**src/rtl/fetch_stage.sv**
```systemverilog
`default_nettype none
// ============================================================================
//  Module   : fetch_stage
//  Brief    : Instruction fetch stage and IF/ID pipeline register for the
//             16-bit pipelined CPU. Talks to a variable-latency instruction
//             memory, absorbs stalls in a one-entry skid buffer, drops stale
//             responses after a redirect and freezes on HLT.
//  Revision : 1.0  initial release
// ============================================================================
module fetch_stage #(
    parameter logic [15:0] RESET_PC = 16'h0000,
    parameter logic [15:0] NOP_INST = 16'hA000
) (
    input  logic        clk,
    input  logic        rst,
    input  logic        stall,
    input  logic        IF_Flush,
    input  logic [15:0] br_target,
    output logic        imem_req,
    output logic [15:0] imem_addr,
    input  logic        imem_rdy,
    input  logic [15:0] imem_data,
    output logic [15:0] IF_ID_Inst,
    output logic [15:0] IF_ID_PCp2,
    output logic        IF_ID_valid,
    output logic        halted
);

    // FETCH   : a request at r_pc is on the bus
    // DISCARD : the request on the bus is stale; r_pendPc holds the redirect
    // HOLD    : a response sits in the skid buffer while ID is stalled
    // HALTED  : HLT is resident in IF/ID, no requests issued
    typedef enum logic [1:0] {
        ST_FETCH   = 2'd0,
        ST_DISCARD = 2'd1,
        ST_HOLD    = 2'd2,
        ST_HALTED  = 2'd3
    } state_t;

    state_t      r_state;
    logic [15:0] r_pc;
    logic [15:0] r_pendPc;
    logic [15:0] r_bufInst;
    logic [15:0] r_bufPc;
    logic [15:0] r_ifInst;
    logic [15:0] r_ifPcp2;
    logic        r_ifValid;

    state_t      w_stateNext;
    logic [15:0] w_pcNext;
    logic [15:0] w_pendPcNext;
    logic [15:0] w_bufInstNext;
    logic [15:0] w_bufPcNext;
    logic [15:0] w_ifInstNext;
    logic [15:0] w_ifPcp2Next;
    logic        w_ifValidNext;

    logic [15:0] w_pcPlus2;
    logic        w_outstanding;

    assign w_pcPlus2     = r_pc + 16'd2;
    assign w_outstanding = (r_state == ST_FETCH) || (r_state == ST_DISCARD);

    // Next-state and next-register computation; priority is flush > stall > normal
    always_comb begin
        w_stateNext   = r_state;
        w_pcNext      = r_pc;
        w_pendPcNext  = r_pendPc;
        w_bufInstNext = r_bufInst;
        w_bufPcNext   = r_bufPc;
        w_ifInstNext  = r_ifInst;
        w_ifPcp2Next  = r_ifPcp2;
        w_ifValidNext = r_ifValid;

        if (IF_Flush) begin
            w_ifInstNext  = NOP_INST;
            w_ifValidNext = 1'b0;
            w_bufInstNext = NOP_INST;
            w_bufPcNext   = 16'h0000;
            if (w_outstanding && !imem_rdy) begin
                // The memory still owes us a response: let it finish, then redirect
                w_pendPcNext = br_target;
                w_stateNext  = ST_DISCARD;
            end else begin
                w_pcNext    = br_target;
                w_stateNext = ST_FETCH;
            end
        end else begin
            case (r_state)
                ST_FETCH: begin
                    if (imem_rdy) begin
                        w_pcNext = w_pcPlus2;
                        if (stall) begin
                            w_bufInstNext = imem_data;
                            w_bufPcNext   = r_pc;
                            w_stateNext   = ST_HOLD;
                        end else begin
                            w_ifInstNext  = imem_data;
                            w_ifPcp2Next  = w_pcPlus2;
                            w_ifValidNext = 1'b1;
                            w_stateNext   = (imem_data[15:12] == 4'hF) ? ST_HALTED : ST_FETCH;
                        end
                    end else if (!stall) begin
                        w_ifInstNext  = NOP_INST;
                        w_ifValidNext = 1'b0;
                    end
                end
                ST_DISCARD: begin
                    if (imem_rdy) begin
                        w_pcNext    = r_pendPc;
                        w_stateNext = ST_FETCH;
                    end
                end
                ST_HOLD: begin
                    if (!stall) begin
                        w_ifInstNext  = r_bufInst;
                        w_ifPcp2Next  = r_bufPc + 16'd2;
                        w_ifValidNext = 1'b1;
                        w_bufInstNext = NOP_INST;
                        w_bufPcNext   = 16'h0000;
                        w_stateNext   = (r_bufInst[15:12] == 4'hF) ? ST_HALTED : ST_FETCH;
                    end
                end
                default: begin
                    // HALTED: everything holds until a flush or reset
                end
            endcase
        end
    end

    // State, PC, skid buffer and IF/ID registers
    always_ff @(posedge clk) begin
        if (rst) begin
            r_state   <= ST_FETCH;
            r_pc      <= RESET_PC;
            r_pendPc  <= 16'h0000;
            r_bufInst <= NOP_INST;
            r_bufPc   <= 16'h0000;
            r_ifInst  <= NOP_INST;
            r_ifPcp2  <= 16'h0000;
            r_ifValid <= 1'b0;
        end else begin
            r_state   <= w_stateNext;
            r_pc      <= w_pcNext;
            r_pendPc  <= w_pendPcNext;
            r_bufInst <= w_bufInstNext;
            r_bufPc   <= w_bufPcNext;
            r_ifInst  <= w_ifInstNext;
            r_ifPcp2  <= w_ifPcp2Next;
            r_ifValid <= w_ifValidNext;
        end
    end

    // A stale request in DISCARD keeps its original address until it completes
    assign imem_req    = !rst && w_outstanding;
    assign imem_addr   = r_pc;
    assign IF_ID_Inst  = r_ifInst;
    assign IF_ID_PCp2  = r_ifPcp2;
    assign IF_ID_valid = r_ifValid;
    assign halted      = (r_state == ST_HALTED);

endmodule
`default_nettype wire

```
**config.mk**
```make
export PLATFORM = ihp-sg13g2
export DESIGN_NAME = fetch_stage
export DESIGN_NICKNAME = d
export VERILOG_FILES = /design/src/rtl/fetch_stage.sv
export SDC_FILE = /design/constraint.sdc
export NUM_CORES = 1
export LEC_CHECK = 0
export ABC_CLOCK_PERIOD_IN_PS = 1250
export BUFFER_PORTS_ARGS = -buffer_cell sg13g2_buf_2
export CAP_MARGIN = 5
export CORE_ASPECT_RATIO = 0.6
export CORE_UTILIZATION = 35
export DETAILED_ROUTE_END_ITERATION = 10
export PLACE_DENSITY = 0.65
export SLEW_MARGIN = 0
export SYNTH_ARGS = -nofsm -noshare
export SYNTH_HDL_FRONTEND = slang
export SYNTH_SLANG_ARGS = --single-unit
```
**constraint.sdc**
```tcl
create_clock -name clk -period 1.25 [get_ports clk]
set_input_delay 0.125 -clock clk [delete_from_list [all_inputs] [get_ports clk]]
set_output_delay 0.125 -clock clk [all_outputs]
set_load 0.005 [all_outputs]
```
[Word level (Yosys, flattened, before mapping)]
Index checks and enable logic that the tools add are counted.
Word-level totals
  bits in registers: 99
Cells by class
  bitwise logic cells: 1
  muxes and demuxes: 34
  add/subtract/negate cells: 2
  reductions and logical operators: 17
  equality and inequality tests: 14
Operator list (count)
  16-bit two-way mux: 16
  16-bit case mux with 2 select lines: 5
  16-bit by 2-bit adder with 16-bit output (second input constant): 2
  2-bit two-way mux: 7
  3-bit != test (second input constant): 4
  4-bit AND reduction: 3
  2-bit != test (second input constant): 5
  4-bit == test (second input constant): 2
  2-bit case mux with 3 select lines: 1
  5-bit AND reduction: 1
  2-bit == test (second input constant): 2
  1-bit two-way mux: 4
  2-bit AND reduction: 2
  4-bit nonzero test: 1
  3-bit AND reduction: 1
  3-bit nonzero test: 1
  2-bit by 1-bit == test with 1-bit output (second input constant): 1
  1-bit logical AND: 2
  1-bit zero test: 2
  2-bit zero test: 1
  1-bit case mux with 2 select lines: 1
  2-bit nonzero test: 1
  2-bit OR reduction: 1
  1-bit logical OR: 1
  1-bit inverter: 1

[Logic depth before layout (Yosys ltp)]
Gate-level depths: netlist of the first run.
  depth after elaboration: 6
  depth in mapped cells: 8

[Least setup slack after synthesis of the first run]
No wires, ideal clock.
  kind: flip-flop to flip-flop
  from: reg r_pc[2], in the netlist imem_addr[2]
  to: reg r_pc[9], in the netlist imem_addr[9]
  library setup time: 0.138 ns
  path buffers: 2
  clock period less this slack: 1.147 ns
  setup slack: 0.103 ns
  cell stages (with the launch flop): 8
  arrival time: 1.008 ns
  cells stage by stage: dfrbpq_1 -> buf_8 -> nand4_1 -> buf_4 -> nor4_2 -> xnor2_1 -> o21ai_1 -> a221oi_1
Between the ends
  cells in the longest elaborated chain, start to end: 4
Ends and longest elaborated chain
  start, declared: line 41  | logic [15:0] r_pc;
  start signal, assigned: line 144  | r_pc <= w_pcNext;
  16-bit by 2-bit adder with 16-bit output: line 61  | assign w_pcPlus2 = r_pc + 16'd2;
  16-bit two-way mux: line 91  | if (imem_rdy) begin
  16-bit case mux with 2 select lines: line 89  | case (r_state)
  16-bit two-way mux: line 75  | if (IF_Flush) begin
Every way passes these cells. The select of a mux whose other input is x is not followed.
A chain may end at the register's enable or synchronous reset.

[Final worst setup path of the first run]
  from: reg r_pc[1], in the netlist imem_addr[1]
  to: reg r_pc[15], in the netlist imem_addr[15]
Same word-level chain as after synthesis.

==> results of run 1 <==
[stage by stage]
stage,hold slack [ps],cell area (µm²),setup WS [ps],total power [W]
final,23.2,12900,56.5,0.00817
after global routing,2.62,12900,-26.8,0.00844
after CTS,0.271,12600,14.8,0.00818
after detailed placement,278,11700,-11.1,0.00520
after global placement,273,11700,42.4,0.00520
after floorplan,231,10600,103,0.00491
[cell families after synthesis]
group                     Yosys count  synth area share [%]
xor gates and xnor gates           23                  3.36
AOI/OAI and AO/OA                 165                  17.4
and+or+nand+nor                   263                  22.9
muxes                               4                 0.731
other                               1                0.0731
buffers and inverters              82                  6.71
DFF                                99                  48.9
[tightest hold or removal path, stage by stage]
cell and delay (ps):
buf_2 70, nand2_1 30, a21oi_1 50
[layout by cell type, fill, tap and decap left out, types with 2 or more instances in the layout]
master         netlist  routed
nand2_1             79      78
a22oi_1             33      33
buf_4                2       8
or2_1                5       5
and3_1               2       2
nor2b_2              1       3
dfrbpq_2             0       3
xor2_1               4       4
nor2b_1             16      14
and4_1               4       3
inv_1               24      36
buf_16               0      16
and2_1               3       3
nor2_1              77      77
nand2_2              1       2
or3_1                2       2
nor4_1               3       3
a21o_1               3       3
nor2_2               4       4
nand3_1             16      16
nand2b_2             0       2
xnor2_1             19      19
tiehi                1      99
o21ai_1             45      45
nor3_2               2       3
a21oi_1             55      55
nor3_1              28      27
nand4_1             10      10
buf_2               19     110
dlygate4sd3_1        0       9
nor4_2               6       6
buf_1               33      87
dfrbpq_1            99      96
mux2_1               4       4
a221oi_1            28      28
buf_8                4       3
[layout make-up]
class,instances,area [µm²],area share [%]
Inverter,24,132,1.03
Multi-Input combinational cell,455,4430,34.4
Clock inverter,13,70.8,0.549
Tie cell,99,719,5.57
Sequential cell,99,4860,37.6
Timing Repair Buffer,216,1940,15.0
Clock buffer,17,749,5.81
[final timing paths]
path                                                  from                    endpoint  slack (ps)  depth (start not counted)
worst min-delay path                         br_target[13]   r_pendPc[13]$_SDFFE_PP0P_          20                          3
worst max register to register   imem_addr[1]$_SDFFE_PP0P_  imem_addr[15]$_SDFFE_PP0P_          60                          7
worst max-delay path             imem_addr[1]$_SDFFE_PP0P_  imem_addr[15]$_SDFFE_PP0P_          60                          7
worst min register to register  IF_ID_PCp2[6]$_SDFFE_PP0P_  IF_ID_PCp2[6]$_SDFFE_PP0P_         280                          2
[power by group]
group / internal, W / switching [W]
registers: 0.00442 / 0.0000516
clock network: 0.00195 / 0.00101
logic: 0.000289 / 0.000454
total: 0.00666 / 0.00151
[metal layers]
layer	share of wire [%]	up-vias	GRT usage, %	wire length, µm
Metal4	2.3	0	0	543
Metal5	0	-	0	0
Metal1	-	2766	-	-
Metal2	46	2397	16.1	11000
Metal3	51	103	14.2	12300
[registers in the layout, summed over array words and instances (netlist names)]
signal and flops:
IF_ID_Inst 16, IF_ID_PCp2 16, imem_addr 16, r_bufInst 16, r_bufPc 16, r_pendPc 16
r_state 2, IF_ID_valid 1
[timing repair]
item | CTS | global route
setup buffers | 1 | 17
endpoints found under the setup margin | 2 | 66
resized for setup | 1 | 26
hold buffers | 6 | 3
hold endpoints to repair | 6 | 3
pin swaps | 1 | 14
==> run_results.csv, run 1 <==
group,metric,value,unit
detailed_routing,route.vias.total,5266,
timing,period_minus_slack,1190,ps
detailed_routing,wirelength,23900,µm
timing,fmax,838,MHz
cts,root_buffer,"buf_8",
global_routing,grt_max_degree,17,
synthesis,netlist_area,9930,µm²
die,rows,34,
critical_path,cp_top_family,"simple AND/OR/NAND/NOR gates",
die,die_x,252,µm
cells_and_area,nets,949,
critical_path,cp_max_fo,7,
run_status,status,"complete, but fails checks",
timing,finClkSkew,14.7,ps
detailed_routing,avgViaCountPerCell,5.71,
timing,hold_viol,0,
critical_path,crit_type,"register to register",
detailed_routing,wl_per_cell,25.8,µm
cells_and_area,diodes,0,
die,coreArea,27900,µm²
critical_path,cp_data_required_time,1430,ps
die,taps,0,
cts,cts.htree.levels,4,
synthesis,yosys.area.top_type,"dfrbpq_1",
global_routing,antenna_found_initial,0,
timing,setup_viol,0,
run_status,violations,"max-fanout violations",
die,initial_core_util,35.6,%
die,die_area,41800,µm²
cells_and_area,layout-drive-gt1-share,17.7,%
timing,tightest_slew,217,ps
global_routing,grt_first_pass_wirelength,36200,µm
timing,drv_fanout,1,
synthesis,synth_most_common_cell,"dfrbpq_1",
critical_path,crit_path_max_incr_delay,210,ps
cts,cts_max_path_buffers,2,
global_routing,grt_overflow_total,0,
critical_path,path_buf_inv,2,
global_routing,grt.total_usage,7.55,%
cells_and_area,synthToLayoutAreaGrowth,30.0,%
timing,fin_crit_sh,95.5,%
critical_path,crit_path_top_delay_cell,"nor4_2",
cts,insertion_delay,300,ps
synthesis,ys_warn_count,1,
detailed_routing,dr.pass1.iters,4,
timing,rsz0062_at_grt,"yes",
detailed_routing,drt_iter0_drc,253,
die,dieHeight,165,µm
critical_path,critPathArrivalTime,1370,ps
global_routing,grt_pass1_vias,5496,
cts,clkTransAtPathRegs,30,ps
timing,slew_violations,0,
synthesis,synth_cell_types,35,
synthesis,avgSynthCellArea,15.6,µm²
place,place_inst,866,
cts,cts-buffers-inserted,17,
cells_and_area,fillCellCount,1711,
synthesis,synth_top_area_share,48.9,%
critical_path,endpoint_kind,"register",
cts,cts_tree,"built",
critical_path,start_kind,"register",
timing,fin_setup_tns,0,ps
place,gp_congestion,0.488,
power_and_ir_drop,leakage,995,nW
detailed_routing,ant_nets,0,
synthesis,ys_seq_elements,99,
synthesis,syn_inst,637,
power_and_ir_drop,ir_worst_vdd,9.19,mV
synthesis,seq_area_frac_synth,48.9,%
timing,relSlewSlack,91.3,%
cells_and_area,fin_util,46.3,%
cts,clock_sinks,99,
power_and_ir_drop,p_per_area,633,nW/µm²
worst_hold_path,hold_path_class,"input pin to register",
place,io_buffers,87,
die,ioPinCount,88,
place,dp_hpwl,18800,µm
cells_and_area,instances_no_fill,923,
critical_path,worstPathCellList,"nand4_1 -> buf_4 -> nor4_2 -> buf_2 -> o21ai_1 -> a221oi_1 -> or2_1",
detailed_routing,drc,0,
synthesis,synthTopCellsByCount,"dfrbpq_1 (99), nand2_1 (79), nor2_1 (77)",
flow_run,drv_cap,0,
synthesis,synth_area_leaders,"dfrbpq_1 (49%), nand2_1 (5.8%), nor2_1 (5.6%), a21oi_1 (5.0%), o21ai_1 (4.1%)",
synthesis,ys.flop_type,"dfrbpq_1",
No activity file was read; power rests on OpenSTA's default activity.
==> run 2: changes to the inputs <==
- RECOVER_POWER: not set -> 25
==> run 2 against run 1 <==
Net effect:
- the run still ends with max-fanout violations unresolved
- core utilization fell by 0.22 points
- count of clock-buffer cells in the layout did not move
- worst setup slack improved by 0.54 ps
- clock skew fell by 0.84 ps
- sequential power barely moved
- cell area fell by 0.48%
- die area did not move
- sequential share of layout area rose by 0.18 points
- cell count did not move
- combinational power fell by 1%
- largest power group unchanged
==> run_results.csv, run 2 (synthesis results as in run 1) <==
group,metric,value,unit
power_and_ir_drop,comb_power_share,9.0,%
power_and_ir_drop,p_per_area,636,nW/µm²
worst_hold_path,hold_path_class,"input pin to register",
critical_path,cp_max_fo,7,
global_routing,grt_overflow_total,0,
die,ioPinCount,88,
cts,cts_tree,"built",
cells_and_area,fillCellCount,1726,
timing,drv_fanout,1,
place,gp_congestion,0.488,
cells_and_area,diodes,0,
timing,rsz0062_at_grt,"yes",
flow_run,drv_cap,0,
cells_and_area,layout-drive-gt1-share,14.0,%
global_routing,grt_first_pass_wirelength,36200,µm
place,dp_hpwl,18800,µm
detailed_routing,avgViaCountPerCell,5.69,
critical_path,path_buf_inv,2,
critical_path,worstPathCellList,"nand4_1 -> buf_4 -> nor4_2 -> buf_2 -> o21ai_1 -> a221oi_1 -> or2_1",
die,dieHeight,165,µm
cells_and_area,synthToLayoutAreaGrowth,29.3,%
timing,relSlewSlack,91.3,%
critical_path,crit_path_top_delay_cell,"nor4_2",
die,coreArea,27900,µm²
cells_and_area,layout_commonest_cell,"buf_1",
power_and_ir_drop,ir_worst_vdd,9.15,mV
global_routing,grt_max_degree,17,
timing,setup_viol,0,
power_and_ir_drop,power,0.00816,W
power_and_ir_drop,p_int,0.00665,W
power_and_ir_drop,switchingPower,0.00151,W
power_and_ir_drop,pwr-share-clk,36.2,%
cts,cts_max_path_buffers,2,
critical_path,crit_path_max_incr_delay,210,ps
global_routing,antenna_found_initial,0,
die,die_area,41800,µm²
timing,slew_violations,0,
detailed_routing,drt_iter0_drc,251,
critical_path,critPathArrivalTime,1370,ps
power_and_ir_drop,p_seq_share,54.8,%
die,taps,0,
global_routing,grt_pass1_vias,5496,
timing,finClkSkew,13.9,ps
global_routing,grt.total_usage,7.55,%
timing,hold_viol,0,
timing,period_minus_slack,1190,ps
detailed_routing,wirelength,23800,µm
cts,clock_sinks,99,
place,place_ws,-11.1,ps
cts,cts-buffers-inserted,17,
critical_path,start_kind,"register",
critical_path,endpoint_kind,"register",
cells_and_area,final_cell_mix,"buf_1 (121), tiehi (99), dfrbpq_1 (96)",
timing,tightest_slew,217,ps
cts,clkTransAtPathRegs,30,ps
cts,cts.htree.levels,4,
detailed_routing,route.vias.total,5255,
run_status,violations,"max-fanout violations",
detailed_routing,ant_nets,0,
run_status,status,"complete, but fails checks",
detailed_routing,drc,0,
timing,fmax,838,MHz
die,rows,34,
timing,fin_ws,57.0,ps
detailed_routing,wl_per_cell,25.8,µm
timing,fin_crit_sh,95.4,%
die,die_x,252,µm
detailed_routing,dr.pass1.iters,4,
critical_path,cp_top_family,"simple AND/OR/NAND/NOR gates",
cts,insertion_delay,300,ps
place,io_buffers,87,
timing,hold_ws,22.8,ps
critical_path,cp_data_required_time,1430,ps
critical_path,crit_type,"register to register",
cts,root_buffer,"buf_8",
power_and_ir_drop,switching_share,18.5,%
cells_and_area,nets,949,
power_and_ir_drop,leakage,994,nW
die,initial_core_util,35.6,%
-- run 2: cell count changes in the layout (fill, tap and decap cells not counted) --
cell / delta
buf_1: +34
buf_2: -34
-- run 2: layout make-up --
class                   count  area, µm²  area share [%]
flip-flops and latches     99       4860            37.8
tie cells                  99        719            5.60
clock buffers              17        749            5.84
inverters                  24        132            1.03
multi-input cells         455       4430            34.5
repair buffers            216       1880            14.6
clock inverters            13       70.8           0.551
-- run 2: path summary, 6_finish.rpt --
path	slack (ps)	startpoint	endpoint	cells after the start
hold reg to reg	280	IF_ID_PCp2[6]$_SDFFE_PP0P_	IF_ID_PCp2[6]$_SDFFE_PP0P_	2
setup reg to reg	60	imem_addr[1]$_SDFFE_PP0P_	imem_addr[15]$_SDFFE_PP0P_	7
setup / recovery	60	imem_addr[1]$_SDFFE_PP0P_	imem_addr[15]$_SDFFE_PP0P_	7
hold / removal	20	br_target[9]	r_pendPc[9]$_SDFFE_PP0P_	3
-- run 2: tightest hold or removal path: cells and delay by family --
family	cells	cell delay, ps
simple gates	1	30
buf+inv	1	70
compound gates	1	50
-- run 2: routing by layer --
layer / track usage, % / wire length [µm]
Metal4: 0 / 511
Metal3: 14.2 / 12300
Metal2: 16.1 / 11000
Metal5: 0 / 0
-- run 2: through the flow --
step           setup TNS [ps]  instance area (µm²)  cells  util [%]
2_1_floorplan               0                10600    735         -
3_3_place_gp                0                11700    866      42.0
3_5_place_dp            -11.1                11700    866      42.0
4_1_cts                     0                12600    903      45.3
5_1_grt                 -73.0                12800    923      46.0
6_report                    0                12800    923      46.0
-- run 2: timing repair --
| item | CTS | global route |
|---|---|---|
| hold endpoints to repair | 6 | 3 |
| pin swaps | 1 | 14 |
| setup buffers | 1 | 17 |
| hold buffers | 6 | 3 |
| setup endpoints to repair | 2 | 66 |
| resized for setup | 1 | 26 |
-- run 2: power groups by stage --
| stage | clock network, W | logic, W | registers, W |
|---|---|---|---|
| floorplan | 0 | 0.000410 | 0.00451 |
| detailed placement | 0 | 0.000693 | 0.00451 |
| CTS | 0.00300 | 0.000709 | 0.00447 |
| finish | 0.00296 | 0.000734 | 0.00447 |
| global route | 0.00313 | 0.000822 | 0.00448 |
| global placement | 0 | 0.000689 | 0.00451 |
==> run 3: changes to the inputs <==
- ABC_CLOCK_PERIOD_IN_PS: 1250 -> not set
- CTS_CLUSTER_DIAMETER: not set -> 200
- PLACE_DENSITY: 0.65 -> not set
- PLACE_DENSITY_LB_ADDON: not set -> 0.05
==> run 3 against run 2 <==
Net effect:
- highest routed layer unchanged
- count of clock-buffer cells in the layout is the same
- combinational power grew 3.4%
- largest cell class unchanged
- worst hold slack lost 10 ps
- sequential power is essentially flat
- die area is the same
- cell count grew 1.1%
- the flow still finishes with violations (max-fanout violations)
- clock skew shrank 9.4 ps
- wire length grew 5.2%
- worst setup slack lost 40 ps
- sequential cell count is the same
==> run_results.csv, run 3 (synthesis results as in run 1) <==
group,metric,value,unit
cells_and_area,nets,959,
cts,clkTransAtPathRegs,30,ps
timing,slew_violations,0,
die,die_area,41800,µm²
power_and_ir_drop,leakage,986,nW
die,die_x,252,µm
global_routing,antenna_found_initial,0,
critical_path,endpoint_kind,"register",
worst_hold_path,min_from,"br_target[0]",
power_and_ir_drop,p_per_area,634,nW/µm²
detailed_routing,wl_metal2,11800,µm
detailed_routing,drt_iter0_drc,191,
critical_path,rr_endpoint,"imem_addr[14]$_SDFFE_PP0P_",
worst_hold_path,hold_path_depth,3,
timing,fin_crit_sh,98.7,%
worst_hold_path,min_to,"r_pendPc[0]$_SDFFE_PP0P_",
power_and_ir_drop,ir_worst_vdd,14.6,mV
detailed_routing,drc,0,
detailed_routing,avgViaCountPerCell,5.59,
timing,rsz0062_at_grt,"yes",
critical_path,cp_max_fo,6,
detailed_routing,ant_nets,0,
worst_hold_path,hold_path_class,"input pin to register",
cts,cts_max_path_buffers,2,
detailed_routing,wl_per_cell,26.8,µm
detailed_routing,wirelength,25000,µm
timing,drv_fanout,1,
timing,finClkSkew,4.44,ps
cts,cts-buffers-inserted,17,
critical_path,start_kind,"register",
timing,hold_ws,12.5,ps
cts,insertion_delay,300,ps
critical_path,crit_type,"register to register",
timing,period_minus_slack,1230,ps
die,coreArea,27900,µm²
cells_and_area,layout-drive-gt1-share,14.5,%
place,dp_hpwl,20300,µm
timing,hold_viol,0,
place,io_buffers,87,
critical_path,timing.reg2reg.setup_slack,20,ps
detailed_routing,wl_metal4,208,µm
die,dieHeight,165,µm
timing,tightest_slew,304,ps
cts,cts.htree.levels,4,
place,place_inst,877,
die,ioPinCount,88,
cells_and_area,synthToLayoutAreaGrowth,30.3,%
detailed_routing,dr.pass1.iters,4,
global_routing,grt_max_degree,17,
die,rows,34,
detailed_routing,dr_wl_metal3,13000,µm
critical_path,critPathArrivalTime,1420,ps
global_routing,grt.total_usage,8.10,%
timing,fin_setup_tns,0,ps
cells_and_area,diodes,0,
detailed_routing,route.vias.total,5214,
cts,root_buffer,"buf_8",
run_status,status,"complete, but fails checks",
global_routing,grt_first_pass_wirelength,38500,µm
global_routing,grt_pass1_vias,5515,
cts,clock_sinks,99,
critical_path,cp_data_required_time,1430,ps
cells_and_area,final_cell_mix,"buf_1 (126), tiehi (99), dfrbpq_1 (94)",
timing,setup_viol,0,
die,taps,0,
place,gp_congestion,0.489,
timing,relSlewSlack,87.9,%
power_and_ir_drop,power,0.00821,W
critical_path,worstRegToRegCells,8,
run_status,violations,"max-fanout violations",
flow_run,drv_cap,0,
global_routing,grt_overflow_total,0,
critical_path,r2r_start,"imem_addr[4]$_SDFFE_PP0P_",
timing,fmax,811,MHz
cells_and_area,layout_commonest_cell,"buf_1",
cts,cts_tree,"built",
cells_and_area,instances_no_fill,933,
die,initial_core_util,35.6,%
==> run 3: cell count changes in the layout (fill, tap and decap cells not counted), sizes merged <==
cell,previous run,this run
buf,224,235
dlygate4sd3,9,8
==> run 3: repair_timing <==
action	CTS	global route
endpoints found under the hold margin	5	3
setup buffers	1	17
hold buffers	5	3
resized for setup	1	18
pin swaps	2	26
setup endpoints to repair	3	44
==> run 3: per-stage QoR <==
| stage | util (%) | worst slack (ps) | area (µm²) |
|---|---|---|---|
| CTS | 45.7 | 16.9 | 12700 |
| floorplan | - | 103 | 10600 |
| global route | 46.4 | -88.9 | 12900 |
| detailed placement | 42.4 | -80.2 | 11800 |
| global placement | 42.4 | -82.9 | 11800 |
| finish | 46.4 | 16.8 | 12900 |
==> run 3: routing by layer <==
| layer | share of wire, % | track usage [%] |
|---|---|---|
| Metal2 | 47 | 17.6 |
| Metal3 | 52 | 15.0 |
| Metal4 | 0.83 | 0.0219 |
| Metal5 | 0 | 0 |
==> run 3: worst max-delay path by stage <==
| stage | depth (start not counted) | start | slack, ps | end |
|---|---|---|---|---|
| 6_report | 8 | imem_addr[4]$_SDFFE_PP0P_ | 20 | imem_addr[14]$_SDFFE_PP0P_ |
| 3_3_place_gp | 7 | imem_addr[4]$_SDFFE_PP0P_ | -80 | imem_addr[9]$_SDFFE_PP0P_ |
| 3_5_place_dp | 7 | imem_addr[3]$_SDFFE_PP0P_ | -80 | imem_addr[9]$_SDFFE_PP0P_ |
| 2_1_floorplan | 7 | imem_addr[2]$_SDFFE_PP0P_ | 100 | imem_addr[9]$_SDFFE_PP0P_ |
| 5_1_grt | 7 | imem_addr[1]$_SDFFE_PP0P_ | -90 | imem_addr[9]$_SDFFE_PP0P_ |
| 4_1_cts | 5 | r_state[1]$_SDFFE_PP0P_ | 20 | IF_ID_PCp2[15]$_SDFFE_PP0P_ |
==> run 3: layout make-up <==
cell class                      instances  area, µm²
Multi-Input combinational cell        455       4440
Clock inverter                         13       70.8
Timing Repair Buffer                  226       1970
Tie cell                               99        719
Fill cell                            1734      14900
Inverter                               24        131
Sequential cell                        99       4860
Clock buffer                           17        749
==> run 3: power by group <==
| part | switching (W) | internal, W |
|---|---|---|
| clock network | 0.00103 | 0.00195 |
| logic | 0.000469 | 0.000289 |
| registers | 0.0000477 | 0.00442 |
| total | 0.00155 | 0.00666 |
==> run 3: worst max-delay path, stage by stage, from the launching register on <==
cell and delay [ps]:
dfrbpq_1 180, nand4_1 110, buf_4 110, buf_2 110, buf_1 110, nor4_2 170
o21ai_1 90, a221oi_1 150, or2_1 100
